==> src/rtl/core_hazard_mc.sv <==
// Hazard/stall unit: load-use detection plus N_CH address-decoded peripheral channels.
// Optional bus-error timeout enabled with `define CORE_HAZARD_TIMEOUT_EN.
module core_hazard_mc #(
  parameter int N_CH = 2,
  parameter logic [N_CH*64-1:0] PERIPH_BASE =
    {64'h2000_1000, 64'h2000_0000},
  parameter logic [N_CH*64-1:0] PERIPH_MASK =
    {64'hFFFF_FFFF_FFFF_F000, 64'hFFFF_FFFF_FFFF_F000},
  parameter int TIMEOUT_CYCLES = 256,
  localparam int SW = $clog2(N_CH) + 1
) (
  input  logic            clk,
  input  logic            reset,
  input  logic [4:0]      IF_rs,
  input  logic [4:0]      IF_rt,
  input  logic            IF_B_is_reg,
  input  logic [4:0]      ID_W_regnum,
  input  logic            ID_mem_read,
  input  logic [63:0]     addr,
  input  logic            EX_mem_read,
  input  logic            EX_mem_write,
  input  logic [N_CH-1:0] d_ready,
  output logic [N_CH-1:0] d_valid,
  output logic [SW-1:0]   d_sel,
  output logic            busy,
  output logic            bus_err,
  output logic            stall
);

  typedef enum logic [1:0] {
    S_IDLE,
    S_REQ,
    S_DONE
  } state_t;

  state_t state_q, state_d;

  logic [N_CH-1:0] d_valid_q, d_valid_d;
  logic [SW-1:0]   d_sel_q, d_sel_d;
  logic [N_CH-1:0] hit;
  logic [SW-1:0]   hit_idx;
  logic            any_hit;
  logic            ready_sel;
  logic            load_use;
  logic            tmo;

  assign load_use = ID_mem_read && (ID_W_regnum != 5'd0) &&
    ((IF_rs == ID_W_regnum) ||
     (IF_B_is_reg && (IF_rt == ID_W_regnum)));

  always_comb begin
    hit = '0;
    for (int i = 0; i < N_CH; i++) begin
      hit[i] = (EX_mem_read || EX_mem_write) &&
        ((addr & PERIPH_MASK[64*i +: 64]) == PERIPH_BASE[64*i +: 64]);
    end
  end

  // Scan downward so the lowest matching window wins.
  always_comb begin
    hit_idx = '0;
    for (int i = N_CH - 1; i >= 0; i--) begin
      if (hit[i]) hit_idx = SW'(i);
    end
  end

  assign any_hit = |hit;

  // d_valid is one-hot on d_sel while requesting, so this picks d_ready[d_sel].
  assign ready_sel = |(d_ready & d_valid_q);

`ifdef CORE_HAZARD_TIMEOUT_EN
  localparam int CW = $clog2(TIMEOUT_CYCLES) + 1;

  logic [CW-1:0] cnt_q, cnt_d;
  logic          bus_err_q;

  assign tmo = (state_q == S_REQ) && !ready_sel &&
    (cnt_q == CW'(TIMEOUT_CYCLES - 1));

  always_comb begin
    cnt_d = cnt_q;
    if (state_q == S_IDLE && any_hit) cnt_d = '0;
    else if (state_q == S_REQ) cnt_d = cnt_q + 1'b1;
  end

  always_ff @(posedge clk or posedge reset) begin
    if (reset) begin
      cnt_q     <= '0;
      bus_err_q <= 1'b0;
    end else begin
      cnt_q     <= cnt_d;
      bus_err_q <= tmo;
    end
  end

  assign bus_err = bus_err_q;
`else
  logic unused_tmo_cfg;
  assign unused_tmo_cfg = (TIMEOUT_CYCLES < 2);
  assign tmo     = 1'b0;
  assign bus_err = 1'b0;
`endif

  always_ff @(posedge clk or posedge reset) begin
    if (reset) begin
      state_q   <= S_IDLE;
      d_valid_q <= '0;
      d_sel_q   <= '0;
    end else begin
      state_q   <= state_d;
      d_valid_q <= d_valid_d;
      d_sel_q   <= d_sel_d;
    end
  end

  always_comb begin
    state_d = state_q;
    unique case (state_q)
      S_IDLE: if (any_hit) state_d = S_REQ;
      S_REQ:  if (ready_sel || tmo) state_d = S_DONE;
      S_DONE: state_d = S_IDLE;
      default: state_d = S_IDLE;
    endcase
  end

  always_comb begin
    d_valid_d = d_valid_q;
    d_sel_d   = d_sel_q;
    unique case (state_q)
      S_IDLE: begin
        if (any_hit) begin
          d_sel_d = hit_idx;
          for (int i = 0; i < N_CH; i++) begin
            d_valid_d[i] = (hit_idx == SW'(i));
          end
        end
      end
      S_REQ:  if (ready_sel || tmo) d_valid_d = '0;
      S_DONE: d_valid_d = '0;
      default: d_valid_d = '0;
    endcase
  end

  assign d_valid = d_valid_q;
  assign d_sel   = d_sel_q;
  assign busy    = (state_q != S_IDLE);
  assign stall   = load_use ||
    ((state_q == S_IDLE) && any_hit) ||
    (state_q == S_REQ);

endmodule
==> config.mk <==
export PLATFORM = asap7
export DESIGN_NAME = core_hazard_mc
export DESIGN_NICKNAME = d
export VERILOG_FILES = /design/src/rtl/core_hazard_mc.sv
export SDC_FILE = /design/constraint.sdc
export NUM_CORES = 1
export LEC_CHECK = 0
export ABC_AREA = 1
export BUFFER_PORTS_ARGS = -buffer_cell BUFx2_ASAP7_75t_R
export CAP_MARGIN = 20
export CELL_PAD_IN_SITES_DETAIL_PLACEMENT = 1
export CELL_PAD_IN_SITES_GLOBAL_PLACEMENT = 1
export CORE_MARGIN = 1
export CORE_UTILIZATION = 31
export CORNER = WC
export CTS_CLUSTER_SIZE = 28
export DETAILED_ROUTE_END_ITERATION = 10
export HOLD_SLACK_MARGIN = 12.0
export MAX_ROUTING_LAYER = M5
export PLACE_DENSITY_LB_ADDON = 0.25
export SLEW_MARGIN = 40
export SYNTH_ARGS = -nofsm -noshare
export SYNTH_HDL_FRONTEND = slang
export SYNTH_SLANG_ARGS = --single-unit
==> constraint.sdc <==
# times in ps, capacitances in fF
create_clock -name clk -period 370 [get_ports clk]
set_input_delay 37 -clock clk [delete_from_list [all_inputs] [get_ports clk]]
set_output_delay 37 -clock clk [all_outputs]
set_load 2 [all_outputs]
## After elaboration in Yosys (flattened, before gate mapping)

Cells that the tools add are included.

- Bits in registers: 6
- Input bits: 87
- Output and inout bits: 7
- Logic and storage cells: 38

- Equal/unequal tests: 8
- Multiplexer cells: 8
- Bitwise operators: 1
- Reduce and logical (&&, ||, !) cells: 18

Operator list:

| cell | count |
|---|---|
| $eq A52 B18 Y1 const B | 2 |
| $eq A5 B5 Y1 | 2 |
| $mux W2 | 5 |
| $pmux W2 S2 | 2 |
| $logic_and A1 B1 Y1 | 6 |
| $reduce_bool A5 Y1 | 1 |
| $eq A2 B1 Y1 const B | 2 |
| $logic_not A2 Y1 | 2 |
| $logic_or A1 B1 Y1 | 4 |
| $ne A2 B2 Y1 const B | 2 |
| $reduce_and A2 Y1 | 2 |
| $reduce_or A2 Y1 | 2 |
| $and A2 B2 Y2 | 1 |
| $reduce_bool A2 Y1 | 1 |
| $mux W1 | 1 |

## Longest topological paths before layout

Gate-level depths: netlist (run 1).

- Depth in word-level cells: 7
- Depth in mapped cells: 9
- Depth with buffers taken out: 9

## Least setup slack after synthesis (run 1)

No wires, ideal clock.

- Kind: reg2reg
- From: register state_q[1]
- To: register d_valid_q[0] (netlist: d_valid[0])
- Library setup time: 35.8 ps
- Arrival time: 247.1 ps
- Required time: 334.2 ps
- Setup slack: 87.1 ps
- Cell stages (with the launch flop): 7
- Path buffers: 0
- Period minus slack after synthesis: 282.9 ps
- Path through: DFFASRHQNx1 > INVx1 > NOR2x1 > INVx1 > AOI221x1 > OAI21x1 > NAND2x2

- Word-level cells in the longest chain between the ends: 3
- Elaborated cells between the ends (all ways): 6
- Those cells by class: eq/ne (3); mux (1); reduce/logical (2)

Ends and longest elaborated chain:

| element | line | RTL |
|---|---|---|
| from (decl) | 36 | `state_t state_q, state_d;` |
| from (signal assigned) | 111 | `state_q <= state_d;` |
| $eq A2 B1 Y1 or $logic_not A2 Y1 (tied branches) | 130 | `unique case (state_q)` |
| $ne A2 B2 Y1 (no source line) | -- |  |
| $reduce_and A2 Y1 (no source line) | -- |  |
| to (signal assigned) | 112 | `d_valid_q <= d_valid_d;` |
| to (decl) | 38 | `logic [N_CH-1:0] d_valid_q, d_valid_d;` |

Parallel ways exist; a longest one is shown, timed or not.
A chain may end at the register's enable or synchronous reset.

## Worst setup path after layout (run 1)

- From: input port addr[41]
- To: output port stall

- Word-level cells in the longest chain between the ends: 6
- Elaborated cells between the ends (all ways): 8
- Those cells by class: eq/ne (2); reduce/logical (6)

Ends and longest elaborated chain:

| element | line | RTL |
|---|---|---|
| from (decl) | 19 | `input logic [63:0] addr,` |
| $eq A52 B18 Y1 | 55 | `((addr & PERIPH_MASK[64*i +: 64]) == PERIPH_BASE[64*i +: 64]);` |
| $logic_and A1 B1 Y1 | 54 | `hit[i] = (EX_mem_read \|\| EX_mem_write) &&` |
| $reduce_or A2 Y1 * | 67 | `assign any_hit = \|hit;` |
| $logic_and A1 B1 Y1 * | 149 | `((state_q == S_IDLE) && any_hit) \|\|` |
| $logic_or A1 B1 Y1 * | 148 | `assign stall = load_use \|\|` |
| $logic_or A1 B1 Y1 * | 149 |  |
| to (decl) | 27 | `output logic stall` |

Mark *: on every way between the ends. The rest lies on a longest branch, timed or not.

==> impl_metrics.tcl, run 1 <==
set metrics [dict create \
    outcome "completed" \
    maxCapViolations 0 \
    core_area_um2 54.7 \
    hold_viol 0 \
    vias 1535 \
    synthCells 168 \
    p_int_mw 0.0321 \
    p_seq_share_pct 14.6 \
    crit_required_ps 333 \
    worst_ep_arrival_time_ps 285 \
    cts-root-buf "BUFx2" \
    seq_area_frac_synth_pct 10.6 \
    cts.htree.levels 1 \
    drt-initial-drc-count 11 \
    dp_slack_ps 44.4 \
    final-seq-area_um2 1.90 \
    grt_pass1_vias 1711 \
    ios 94 \
    cts_num_sinks 5 \
    critPathLaunchType "input port" \
    min_period_over_period_pct 86.9 \
    dp.cells 304 \
    synthToLayoutAreaGrowth_pct 43.6 \
    ys_types 25 \
    comb_power_share_pct 59.4 \
    total_power_mw 0.0518 \
    synth_area_leaders "NOR2x1, NAND2x1, DFFASRHQNx1" \
    rsz0062_at_grt "false" \
    r2r_slack_ps 68 \
    whs_ps 23.7 \
    fp.dieW_um 9.58 \
    drc 0 \
    instances_no_fill 309 \
    ys_async_sr_fraction_pct 100 \
    rows 27 \
    grt_pass1_wl_um 680 \
    clkTransAtPathRegs_ps 18 \
    n_antenna_cell 0 \
    worst_ir_drop_vdd_mv 0.329 \
    drv_slew 0 \
    clk_latency_ps 52 \
    portBuffers 79 \
    mostFrequentLayoutCells "BUFx2, NOR2x1, NAND2x1" \
    final_common_cell "BUFx2" \
    syn_area_um2 17.8 \
    grt_max_degree 6 \
    grtUsageTotal_pct 7.47 \
    ys.flop_type "DFFASRHQNx1" \
    yosysTopAreaCell "NOR2x1" \
    ant_nets 0 \
    yosysWarningCount 1 \
    max_slew_margin_pct 68.0 \
    setup_ws_ps 48.5 \
    nFillCells 453 \
    via_per_inst 4.97 \
    layout.nets 343 \
    synth_seq_cells 5 \
    yosysTopAreaCellShare_pct 28.5 \
    setup_viol 0 \
    cts.path.max_buffers 2 \
    power_frac_clock_pct 25.9 \
    dieHeight_um 9.58 \
    wire_per_inst_um 1.29 \
    power.share.switching_pct 37.6 \
    dp_hpwl_um 395 \
    firstDrtPassIters 2 \
    worstMarginPinSlew_ps 102 \
    place_congestion 0.541 \
    worstRegToRegCells 6 \
    postCtsSetupRepairBufs 0 \
    die_area_um2 91.9 \
    criticalPathCategory "input port to primary output" \
    powerDensity_nw_per_um2 2020 \
    p_leak_nw 264 \
    initial_core_util_pct 32.6 \
    hold_path_class "input port to async pin" \
    final_cell_area_um2 25.6 \
    period_needed_ps 321 \
    skew_ps 2.49 \
    post-route-util_pct 46.8 \
    numCtsBuffers 3 \
    power.switching_mw 0.0194 \
    grt-ovfl-total 0 \
    dpl-instance-area_um2 25.2 \
    final_layout_size_suffix_gt1_share_pct 49.0 \
    cts_tree "built" \
    cp_max_fo 3 \
    tns_ps 0 \
    syn_avg_cell_area_um2 0.106 \
    finalWirelength_um 398 \
    multi_input_area_um2 14.9 \
    endpoint_kind "primary output" \
    fmax_mhz 3110 \
]
-- timing repair --
item | in CTS | in global routing
hold buffers | 1 | 0
endpoints found under the hold margin | 5 | 0
resized for setup | 0 | 0
-- cell type report --
class	instances	share of cell area [%]
Timing Repair Buffer	80	22.8
Tap cell	54	6.15
Sequential cell	5	7.40
Clock buffer	4	1.14
Multi-Input combinational cell	143	58.3
Tie cell	7	1.20
Inverter	16	3.08
-- per-layer routing --
layer	global-route usage [%]	wire length (um)	vias up
M5	3.19	44	0
M6	-	0	0
M3	11.6	170	95
M1	-	-	673
M7	-	0	-
M4	2.87	45	53
M2	10.4	137	714
-- worst paths after layout --
path,startpoint,end
max in group asynchronous,reset,d_valid[0]
min,reset,d_sel[0]
max reg2reg,state_q[1],d_valid[0]
max,addr[41],stall
min reg2reg,d_valid[1],d_valid[1]
min in group clk,addr[12],d_sel[0]
-- flip-flops by register name (all words and copies together), names as in the netlist --
register,cells
d_sel,1
d_valid,2
state_q,2
-- synth_stat cells, drive strengths merged (2+ instances only) --
cell / count
NOR2: 65
INV: 16
XNOR2: 2
DFFASRHQN: 5
NAND2: 36
OAI21: 4
NAND3: 6
AND2: 13
NOR3: 2
BUF: 2
XOR2: 8
-- power by group through the flow --
stage | sequential [mW] | clock (mW) | combinational (mW)
after global placement | 0.00773 | 0 | 0.0305
after global routing | 0.00757 | 0.0144 | 0.0325
after floorplan | 0.00773 | 0 | 0.0151
after CTS | 0.00758 | 0.0138 | 0.0311
after detailed placement | 0.00773 | 0 | 0.0309
final | 0.00758 | 0.0134 | 0.0308
-- cells by family after synthesis --
family	count (synthesis)	share of synthesized area, %
buf+inv	18	5.23
other cells	2	0.491
compound gates	8	5.48
simple gates	125	69.2
flops	5	10.6
xor+xnor	10	8.99
-- critical path: stages --
cell and delay [ps]:
BUFx2 25, INVx2 14, NAND2x2 21, NOR2x1 19
NAND2x1 19, NOR2x1 20, NAND2x1 20, NOR2x1 30
NAND2x1 29, NAND3x1 15, BUFx2 34
Note: power is estimated with default switching activity, not from simulation.
==> inputs of run 2 (changes only) <==
- CORE_MARGIN: 1 -> 3
- CTS_BUF_LIST: not set -> BUFx8_ASAP7_75t_R
==> run 2 against run 1 <==
Compared with the run above:
- final cell count is the same
- global-route usage shrank 2.7 points
- clock power grew 110%
- clock skew shrank 1.6 ps
- largest cell class unchanged
- die area grew 100%
- critical path type unchanged
- worst hold slack lost 3.8 ps
- largest power group unchanged
==> impl_metrics.tcl, run 2 (synthesized netlist as in run 1, its figures left out) <==
set metrics [dict create \
    cp_max_fo 3 \
    comb_power_share_pct 46.6 \
    min_period_over_period_pct 87.4 \
    p_seq_share_pct 11.6 \
    maxCapViolations 0 \
    hold_viol 0 \
    skew_ps 0.912 \
    via_per_inst 4.86 \
    outcome "completed" \
    power_frac_clock_pct 41.9 \
    criticalPathCategory "input port to primary output" \
    wl_m4_um 91 \
    cts-root-buf "BUFx8" \
    postCtsSetupRepairBufs 0 \
    grt_pass1_wl_um 836 \
    power.switching_mw 0.0201 \
    ant_nets 0 \
    power.share.switching_pct 30.5 \
    tns_ps 0 \
    worst_ir_drop_vdd_mv 0.493 \
    die_area_um2 185 \
    cts_num_sinks 5 \
    period_needed_ps 323 \
    fmax_mhz 3090 \
    total_power_mw 0.0658 \
    grt-ovfl-total 0 \
    place_congestion 0.545 \
    synthToLayoutAreaGrowth_pct 45.1 \
    vias 1503 \
    portBuffers 79 \
    routedLengthm2_um 137 \
    initial_core_util_pct 32.4 \
    drc 0 \
    dieHeight_um 13.6 \
    grt_pass1_vias 1647 \
    rows 27 \
    core_area_um2 55.1 \
    finalWirelength_um 554 \
    drt-initial-drc-count 3 \
    hold_path_class "input port to async pin" \
    p_int_mw 0.0454 \
    grt_max_degree 6 \
    ios 94 \
    critPathLaunchType "input port" \
    grtUsageTotal_pct 4.73 \
    powerDensity_nw_per_um2 2540 \
    final_common_cell "BUFx2" \
    dp_slack_ps 40.0 \
    crit_required_ps 333 \
    cts.path.max_buffers 2 \
    clk_latency_ps 58 \
    layout.nets 343 \
    rsz0062_at_grt "false" \
    p_leak_nw 270 \
    max_slew_margin_pct 67.9 \
    worst_ep_arrival_time_ps 286 \
    firstDrtPassIters 4 \
    numCtsBuffers 3 \
    setup_viol 0 \
    endpoint_kind "primary output" \
    cts_tree "built" \
    clkTransAtPathRegs_ps 14 \
    wl_m3_um 233 \
    cts.htree.levels 1 \
    wire_per_inst_um 1.79 \
    mostFrequentLayoutCells "BUFx2, NOR2x1, NAND2x1" \
    worstMarginPinSlew_ps 103 \
    setup_ws_ps 46.5 \
    dp_hpwl_um 557 \
    n_antenna_cell 0 \
    drv_slew 0 \
    fp.dieW_um 13.6 \
    final_layout_size_suffix_gt1_share_pct 48.6 \
]
run 2: cell count changes in the layout (fill, tap and decap cells not counted), sizes merged:
| cell | previous run | this run |
|---|---|---|
| BUF | 84 | 83 |
| INV | 16 | 17 |
run 2: worst max-delay path: stages:
cell and delay [ps]:
BUFx2 21, NOR2x1 22, AND2x2 37, NAND2x1 20, NOR2x1 19, NAND2x1 20, NOR2x1 30, NAND2x1 29
NAND3x1 15, BUFx2 35
run 2: per-stage QoR:
stage	area, um^2	util, %	hold WS (ps)	std cells
4_1_cts	25.9	47.0	21.1	309
2_1_floorplan	18.1	-	24.5	173
3_3_place_gp	25.2	45.8	55.5	304
5_1_grt	25.9	47.0	23.7	309
3_5_place_dp	25.2	45.8	56.4	304
6_report	25.9	47.0	19.8	309
run 2: path summary, 6_finish.rpt:
path                                 start          to  slack [ps]  cells past startpoint
max in group asynchronous            reset  state_q[1]         334                      3
worst min register to register    d_sel[0]    d_sel[0]          98                      3
min in group clk                  addr[12]    d_sel[0]          25                      3
worst max-delay path              addr[61]       stall          47                     10
worst min-delay path                 reset  d_valid[0]          20                      3
worst max register to register  state_q[1]  d_valid[0]          69                      6
run 2: final cells by class:
type / instances / area [um^2]
repair buffers: 80 / 5.83
tie cells: 7 / 0.306
clock inverters: 1 / 0.0437
fillers: 451 / 29.2
clock buffers: 3 / 0.525
inverters: 16 / 0.787
well taps: 54 / 1.57
multi-input cells: 143 / 14.9
flip-flops and latches: 5 / 1.90
run 2: routing by layer:
metal  part of all wire, %  vias to the layer above  global-route usage (%)
M7                       0                        -                       -
M4                      16                       57                    3.13
M3                      42                      106                    7.21
M1                       -                      673                       -
M2                      25                      667                    4.93
M5                      17                        0                    2.81
M6                       0                        0                       -
run 2: power by group through the flow:
stage          Sequential [mW]  Combinational (mW)  Clock, mW
2_1_floorplan          0.00773              0.0151          0
3_3_place_gp           0.00773              0.0305          0
3_5_place_dp           0.00773              0.0308          0
4_1_cts                0.00760              0.0310     0.0277
5_1_grt                0.00760              0.0325     0.0283
6_report               0.00760              0.0307     0.0275
run 2: timing repair:
item,4_1_cts,5_1_grt
resized for setup,0,0
endpoints found under the hold margin,5,0
hold buffers,1,0
